## config.mk

```make
export PLATFORM = ihp-sg13g2
export DESIGN_NAME = tf_seq_ctrl
export DESIGN_NICKNAME = d
export VERILOG_FILES = /design/src/rtl/tf_seq_ctrl.sv
export SDC_FILE = /design/constraint.sdc
export NUM_CORES = 2
export LEC_CHECK = 0
export BUFFER_PORTS_ARGS = -buffer_cell sg13g2_buf_2
export CAP_MARGIN = 25
export CORE_ASPECT_RATIO = 0.5
export CORE_MARGIN = 18
export CORE_UTILIZATION = 52
export DETAILED_ROUTE_END_ITERATION = 8
export PLACE_DENSITY = 0.84
export SYNTH_ARGS = -nofsm -noshare
export SYNTH_HDL_FRONTEND = slang
export SYNTH_SLANG_ARGS = --single-unit
```

## constraint.sdc

```tcl
create_clock -name clk -period 5.9 [get_ports clk]
set_clock_uncertainty 0.15 [all_clocks]
set_input_delay 1.18 -clock clk [delete_from_list [all_inputs] [get_ports clk]]
set_output_delay 1.18 -clock clk [all_outputs]
set_load 0.01 [all_outputs]
```

## src/rtl/tf_seq_ctrl.sv

```systemverilog
// tf_seq_ctrl: walks the twiddle-factor ROM one stage at a time. For each stage it
// fetches WPS words into the base/const buses, pulses TF_wen once, then streams
// TF_ren for the configured depth.
// Optional feature macro: TF_ROM_ERR_CHK_EN adds a ROM-word range check against
// modulus. A word that is out of range raises a sticky err and aborts the sequence.
`ifndef D_width
`define D_width 32
`endif

module tf_seq_ctrl #(
    parameter int unsigned ROM_AW = 10,
    parameter int unsigned WPS    = 29
) (
    input  logic                   clk,
    input  logic                   rst,
    input  logic                   start,
    input  logic [`D_width-1:0]    cfg_last_l,
    input  logic [`D_width-1:0]    cfg_depth,
    output logic                   rom_ren,
    output logic [ROM_AW-1:0]      rom_addr,
    input  logic [`D_width-1:0]    rom_rdata,
    input  logic [`D_width-1:0]    modulus,
    output logic [15*`D_width-1:0] TF_base_bus,
    output logic [14*`D_width-1:0] TF_const_bus,
    output logic                   TF_wen,
    output logic                   TF_ren,
    output logic [`D_width-1:0]    it_depth_cnt,
    output logic [`D_width-1:0]    l,
    output logic                   LAST_STAGE,
    output logic                   busy,
    output logic                   done,
    output logic                   err
);

    localparam int unsigned DW = `D_width;
    localparam int unsigned NB = 15;
    localparam int unsigned NC = 14;
    localparam int unsigned FW = $clog2(WPS + 1);

    typedef enum logic [2:0] {
        S_IDLE,
        S_FETCH,
        S_WRITE,
        S_RUN,
        S_NEXT,
        S_DONE
    } state_t;

    state_t                  state_q, state_n;
    logic [FW-1:0]           fcnt_q, fcnt_n;
    logic [ROM_AW-1:0]       sbase_q, sbase_n;
    logic [DW-1:0]           last_l_q, last_l_n;
    logic [DW-1:0]           depth_q, depth_n;
    logic [DW-1:0]           l_q, l_n;
    logic [NB-1:0][DW-1:0]   base_q, base_n;
    logic [NC-1:0][DW-1:0]   const_q, const_n;
    logic                    ren_q, ren_n;
    logic [ROM_AW-1:0]       addr_q, addr_n;
    logic                    wen_q, wen_n;
    logic                    tfren_q, tfren_n;
    logic [DW-1:0]           itc_q, itc_n;
    logic                    last_q, last_n;
    logic                    busy_q, busy_n;
    logic                    done_q, done_n;
    logic                    err_q, err_n;
    logic [FW-1:0]           widx;
    logic [DW-1:0]           run_last;
    logic                    bad;

`ifndef TF_ROM_ERR_CHK_EN
    logic unused_modulus;
    assign unused_modulus = ^modulus;
`endif

    // Next-state, datapath and registered-output values.
    always_comb begin
        state_n  = state_q;
        fcnt_n   = fcnt_q;
        sbase_n  = sbase_q;
        last_l_n = last_l_q;
        depth_n  = depth_q;
        l_n      = l_q;
        base_n   = base_q;
        const_n  = const_q;
        err_n    = err_q;
        ren_n    = 1'b0;
        addr_n   = '0;
        wen_n    = 1'b0;
        tfren_n  = 1'b0;
        itc_n    = '0;
        done_n   = 1'b0;
        bad      = 1'b0;
        widx     = fcnt_q - FW'(1);
        run_last = (depth_q == '0) ? '0 : depth_q - DW'(1);

        case (state_q)
            S_IDLE: begin
                if (start) begin
                    state_n  = S_FETCH;
                    last_l_n = cfg_last_l;
                    depth_n  = cfg_depth;
                    l_n      = '0;
                    sbase_n  = '0;
                    fcnt_n   = '0;
                    ren_n    = 1'b1;
                    addr_n   = '0;
                end
            end
            S_FETCH: begin
                // Word issued on the previous FETCH cycle is on rom_rdata now.
                if (fcnt_q != '0) begin
                    for (int i = 0; i < int'(NB); i++) begin
                        if (widx == FW'(i)) base_n[i] = rom_rdata;
                    end
                    for (int j = 0; j < int'(NC); j++) begin
                        if (widx == FW'(int'(NB) + j)) const_n[j] = rom_rdata;
                    end
`ifdef TF_ROM_ERR_CHK_EN
                    if (rom_rdata >= modulus) bad = 1'b1;
`endif
                end
                if (bad) begin
                    state_n = S_IDLE;
                    err_n   = 1'b1;
                end else if (fcnt_q == FW'(WPS)) begin
                    state_n = S_WRITE;
                    wen_n   = 1'b1;
                end else begin
                    fcnt_n = fcnt_q + FW'(1);
                    if (fcnt_n != FW'(WPS)) begin
                        ren_n  = 1'b1;
                        addr_n = sbase_q + ROM_AW'(fcnt_n);
                    end
                end
            end
            S_WRITE: begin
                state_n = S_RUN;
                tfren_n = 1'b1;
                itc_n   = '0;
            end
            S_RUN: begin
                if (itc_q == run_last) begin
                    state_n = (l_q == last_l_q) ? S_DONE : S_NEXT;
                end else begin
                    tfren_n = 1'b1;
                    itc_n   = itc_q + DW'(1);
                end
            end
            S_NEXT: begin
                state_n = S_FETCH;
                l_n     = l_q + DW'(1);
                sbase_n = sbase_q + ROM_AW'(WPS);
                fcnt_n  = '0;
                ren_n   = 1'b1;
                addr_n  = sbase_n;
            end
            S_DONE: begin
                state_n = S_IDLE;
                done_n  = 1'b1;
            end
            default: begin
                state_n = S_IDLE;
            end
        endcase

        busy_n = (state_n != S_IDLE);
        last_n = (l_n == last_l_n);
    end

    // State and output registers with synchronous active-low reset.
    always_ff @(posedge clk) begin
        if (!rst) begin
            state_q  <= S_IDLE;
            fcnt_q   <= '0;
            sbase_q  <= '0;
            last_l_q <= '0;
            depth_q  <= '0;
            l_q      <= '0;
            base_q   <= '0;
            const_q  <= '0;
            ren_q    <= 1'b0;
            addr_q   <= '0;
            wen_q    <= 1'b0;
            tfren_q  <= 1'b0;
            itc_q    <= '0;
            last_q   <= 1'b0;
            busy_q   <= 1'b0;
            done_q   <= 1'b0;
            err_q    <= 1'b0;
        end else begin
            state_q  <= state_n;
            fcnt_q   <= fcnt_n;
            sbase_q  <= sbase_n;
            last_l_q <= last_l_n;
            depth_q  <= depth_n;
            l_q      <= l_n;
            base_q   <= base_n;
            const_q  <= const_n;
            ren_q    <= ren_n;
            addr_q   <= addr_n;
            wen_q    <= wen_n;
            tfren_q  <= tfren_n;
            itc_q    <= itc_n;
            last_q   <= last_n;
            busy_q   <= busy_n;
            done_q   <= done_n;
            err_q    <= err_n;
        end
    end

    assign rom_ren      = ren_q;
    assign rom_addr     = addr_q;
    assign TF_base_bus  = base_q;
    assign TF_const_bus = const_q;
    assign TF_wen       = wen_q;
    assign TF_ren       = tfren_q;
    assign it_depth_cnt = itc_q;
    assign l            = l_q;
    assign LAST_STAGE   = last_q;
    assign busy         = busy_q;
    assign done         = done_q;
    assign err          = err_q;

endmodule

```

# After elaboration in Yosys (flattened, before gate mapping)

Index checks and enable logic that the tools add are counted.

Add/sub/neg operators: 7
Equal/unequal tests: 40
Multiplexer cells: 26
Bitwise gates (word level): 2
Reductions and logical operators: 41

Operator list:

| operator                                             | count |
|---|---|
| 2-to-1 mux 32 bit                                    | 4 |
| equality test 32 bit                                 | 3 |
| AND reduction 3 bit                                  | 30 |
| equality test 5 bit (second input constant)          | 14 |
| adder 32 x 1 -> 32 bit (second input constant)       | 2 |
| case mux 32 bit (2 select lines)                     | 1 |
| equality test 5 x 4 -> 1 bit (second input constant) | 8 |
| case mux 10 bit (2 select lines)                     | 2 |
| zero test 32 bit                                     | 1 |
| subtractor 32 x 1 -> 32 bit (second input constant)  | 1 |
| 2-to-1 mux 10 bit                                    | 3 |
| equality test 5 x 3 -> 1 bit (second input constant) | 4 |
| case mux 3 bit (5 select lines)                      | 1 |
| case mux 5 bit (3 select lines)                      | 1 |
| adder 10 x 5 -> 10 bit                               | 1 |
| adder 10 x 5 -> 10 bit (second input constant)       | 1 |
| equality test 5 x 2 -> 1 bit (second input constant) | 2 |
| 2-to-1 mux 5 bit                                     | 2 |
| 2-to-1 mux 3 bit                                     | 3 |
| 2-to-1 mux 1 bit                                     | 7 |
| equality test 3 x 2 -> 1 bit (second input constant) | 2 |
| equality test 3 bit (second input constant)          | 2 |
| AND reduction 2 bit                                  | 3 |
| nonzero test 3 bit                                   | 2 |
| other kinds (14)                                     | 16 |

Register bits after elaboration: 1090
Bits of input ports: 131
Output and inout bits: 1009
Word-level logic and storage cells: 159

# Depth between registers and ports, before layout

Depth in word-level cells: 6
Gate-level depth with buffers: 16
Depth with buffers taken out: 9

# Worst setup path after synthesis

OpenSTA, ideal clock, no wires.

Path type: input port to flip-flop
From: input port start
To: register last_q, in the netlist LAST_STAGE
Library setup time: 120 ps
Arrival: 2091 ps
Data required time: 5630 ps
Path slack: 3539 ps
Stages: 11
Buffers on the path: 3
Path through: nand3_1 -> buf_1 -> nand2_1 -> buf_1 -> o21ai_1 -> a22oi_1 -> buf_1 -> xor2_1 -> a22oi_1 -> a21oi_1 -> and4_1

Cells in the longest elaborated chain, start to end: 3
Elaborated cells between the ends (all ways): 5
Those cells by class: eq/ne (1); mux (4)

RTL lines:

| element                                                               | line | RTL |
|---|---|---|
| start, declared                                                       | 16   | `input logic start,` |
| 2-to-1 mux 32 bit                                                     | 98   | `if (start) begin` |
| case mux 32 bit (2 select lines) or 2-to-1 mux 32 bit (tied branches) | 96   | `case (state_q)` |
| equality test 32 bit *                                                | 167  | `last_n = (l_n == last_l_n);` |
| end signal, assigned                                                  | 204  | `last_q <= last_n;` |
| end, declared                                                         | 62   | `logic last_q, last_n;` |

Mark *: on every way between the ends. The rest lies on a longest branch, timed or not.
A chain may end at the register's enable or synchronous reset.

# Final worst setup path

From: register depth_q[8]
To: register itc_q[28], in the netlist it_depth_cnt[28]

Cells in the longest elaborated chain, start to end: 4
Elaborated cells between the ends (all ways): 5
Those cells by class: add/sub (1); eq/ne (1); mux (1); reduce/logical (2)

RTL lines:

| element                                                         | line | RTL |
|---|---|---|
| start, declared                                                 | 53   | `logic [DW-1:0] depth_q, depth_n;` |
| start signal, assigned                                          | 195  | `depth_q <= depth_n;` |
| subtractor 32 x 1 -> 32 bit or zero test 32 bit (tied branches) | 94   | `run_last = (depth_q == '0) ? '0 : depth_q - DW'(1);` |
| 2-to-1 mux 32 bit *                                             | 94   |  |
| equality test 32 bit *                                          | 142  | `if (itc_q == run_last) begin` |
| OR reduction 3 bit (no source line) *                           | --   |  |
| end signal, assigned                                            | 203  | `itc_q <= itc_n;` |
| end, declared                                                   | 61   | `logic [DW-1:0] itc_q, itc_n;` |

Marks and branches as above.

==> flow_summary_export.csv <==
group,metric,value,unit
run_status,status,"finished, violations left",
run_status,violations,"fanout limit",
layout,diodes,0,
layout,nNetsFinal,7546,
logic_synthesis,synth_area_leaders,"dfrbpq_1 57%, mux2_1 11%, and2_1 5.6%",
critical_path,cpMostUsedCell,"buf_1",
cts,htreeDepth,5,
critical_path,worstPathArrival,3.56,ns
critical_path,worstSetupPathType,"reg2reg",
logic_synthesis,synth_cells,5103,
floorplan,dieArea,0.215,mm^2
drt,wl,278000,um
critical_path,r2r-end,"it_depth_cnt[28]$_SDFF_PP0_",
power,leakage,4590,nW
floorplan,taps,0,
power,peakVddDrop,6.12,mV
placed_design,hpwl,216000,um
layout,area_delta_synth_final,27.2,%
critical_path,timing.rr.start,"depth_q[8]$_SDFFE_PN0P_",
global_route,grt_pass1_vias,43600,
critical_path,critPathCaptureType,"flip-flop",
floorplan,fp.dieW,639,um
logic_synthesis,syn_avg_cell_area,18.5,um^2
floorplan,core-area,0.180,mm^2
drt,first_pass_iters,5,
timing,final_max_slew_viol_count,0,
timing,period_share,57.9,%
placed_design,gp_congestion,0.496,
floorplan,initial_utilization,52.5,%
cts,cts_tree,"built",
critical_path,crit_fanout,8,
cts,cts_hold_buf,0,
global_route,grt_remaining_overflow,0,
timing,rsz0062_at_grt,"no",
timing,fin_tns_setup,0,ns
timing,finalSetupViolations,0,
critical_path,start_kind,"flip-flop",
worst_hold_path,hp-class,"reg2reg",
power,finalPower,17.9,mW
cts,postCtsSetupRepairBufs,0,
global_route,grt_max_degree,17,
cts,ctsResizeCount,0,
logic_synthesis,yosysTopAreaCell,"dfrbpq_1",
logic_synthesis,synth_top_area_share,56.6,%
worst_hold_path,hold_end,"TF_const_bus[30]$_SDFFE_PN0P_",
timing,worstMarginPinSlew,1.07,ns
timing,drv_fanout,1,
logic_synthesis,yosysSeqAreaShare,56.6,%
timing,relSlewSlack,57.2,%
layout,layout_commonest_cell,"buf_2",
drt,vias_per_cell,6.28,
critical_path,critical_path.slowest_cell,"o21ai_1",
layout,final_cell_mix,"1106 x buf_2, 1090 x dfrbpq_1, 1090 x tiehi",
timing,max_freq,293,MHz
cts,clk_pin_slew,0.03,ns
global_route,grtUsageTotal,15.9,%
worst_hold_path,hold_path_startpoint,"TF_const_bus[30]$_SDFFE_PN0P_",
floorplan,ios,1140,
floorplan,die_h,337,um
critical_path,crit_path_max_incr_delay,0.46,ns
critical_path,r2r_setup_slack,2.48,ns
power,power_density,149,mW/mm^2
worst_hold_path,min_path_cells,2,
global_route,grt_pass1_wl,385000,um
critical_path,path_cells,"nor3_1 -> nand4_1 -> buf_1 -> nor4_1 -> xnor2_1 -> a221oi_1 -> nand4_1 -> or4_1 -> o21ai_1 -> buf_1 -> buf_1 -> nor2_2",
drt,wire_per_inst,37.5,um
cts,cts_sinks,1090,
logic_synthesis,syn_area,0.0944,mm^2
logic_synthesis,ys_ff_latch,1090,
global_route,grt_antenna_before_repair,0,
timing,hold_violations,0,
drt,vias,46600,
critical_path,worst_r2r_path_depth,12,
drt,drtAntennaViolNets,0,
flow_run,maxCapViolations,0,
logic_synthesis,ys_types,35,
cts,cts_root_buf,"buf_16",
drt,drc,0,
layout,drive_gt1_share,18.2,%
cts,clkLatencyLatePin,0.42,ns
logic_synthesis,yosysWarnings,1,
critical_path,startpoint,"depth_q[8]$_SDFFE_PN0P_",
cts,cts_made_buffers,186,
placed_design,io_buffer_count,1106,
drt,drt_iter0_drc,4697,
critical_path,crit_required,6.05,ns
timing,min_period,3.42,ns
floorplan,rows,79,
cts,clk_path_buf_depth,4,
-- per-stage QoR --
stage	setup slack, ns	util [%]	hold slack [ns]	cell area, um^2	cells
6_report	2.48	66.8	0.147	120000	7423
5_1_grt	2.16	66.8	0.163	120000	7423
4_1_cts	2.46	66.8	0.138	120000	7423
3_5_place_dp	2.40	61.8	0.139	111000	7227
3_3_place_gp	2.42	61.8	0.136	111000	7227
2_1_floorplan	3.54	-	0.135	102000	6192
-- registers in the layout, indices dropped and copies added (netlist names) --
register      cells
state_q           3
busy              1
TF_ren            1
rom_ren           1
l                32
it_depth_cnt     32
rom_addr         10
LAST_STAGE        1
TF_wen            1
fcnt_q            5
last_l_q         32
done              1
sbase_q          10
depth_q          32
TF_const_bus    448
TF_base_bus     480
-- how the worst max path moves through the flow --
stage                                                to  slack, ns
final                       it_depth_cnt[28]$_SDFF_PP0_       2.48
after global routing        it_depth_cnt[28]$_SDFF_PP0_       2.16
after CTS                   it_depth_cnt[28]$_SDFF_PP0_       2.46
after detailed placement   TF_base_bus[99]$_SDFFE_PN0P_       2.40
after global placement    TF_base_bus[291]$_SDFFE_PN0P_       2.42
after floorplan                   LAST_STAGE$_SDFF_PN0_       3.54
-- final cells by class --
type / count / area, um^2
Timing Repair Buffer: 1697 / 14300
Inverter: 29 / 158
Tie cell: 1091 / 7920
Fill cell: 8199 / 59700
Clock buffer: 196 / 8890
Sequential cell: 1090 / 53400
Multi-Input combinational cell: 3320 / 35400
-- report_power, final --
part / switching (mW) / total, mW / internal [mW]
clock: 2.42 / 7.25 / 4.83
combinational: 0.436 / 0.575 / 0.138
sequential: 0.0252 / 10.1 / 10.1
total: 2.88 / 17.9 / 15.0
-- logic make-up (layout without fill, tap and decap cells) --
kind of cell / Yosys count / after routing / share of synthesized area (%)
compound gates: 938 / 938 / 9.16
simple gates: 1694 / 1694 / 15.6
flops: 1090 / 1090 / 56.6
other cells: 2 / 1091 / 0.0154
xor+xnor: 128 / 128 / 1.97
mux: 560 / 560 / 10.8
buf+inv: 691 / 1922 / 5.95
-- per-layer routing --
metal / wire length (um) / track usage, %
Metal2: 146000 / 42.6
Metal3: 99200 / 20.5
Metal4: 32100 / 3.30
Metal5: 578 / 0
-- worst max-delay path, delay by kind of cell (launching register included) --
family                    cells  cell delay [ns]
xor gates and xnor gates      1             0.12
DFF                           1             0.23
and+or+nand+nor               6             1.40
buffers and inverters         3             0.76
AOI/OAI and AO/OA             2             0.63
-- Yosys cell counts, drive strengths merged --
master	instances
xor2	58
dfrbpq	1090
or3	5
nand3b	14
buf	662
nand3	87
nand2	588
and2	581
and4	16
tiehi	1
or2	14
nand4	36
inv	29
mux2	560
nor3	57
and3	13
nor2	141
nand2b	80
o21ai	370
tielo	1
xnor2	70
or4	9
nor4	37
a21oi	525
nor2b	16
a21o	8
a221oi	13
a22oi	22
No activity file was read; power rests on OpenSTA's default activity.
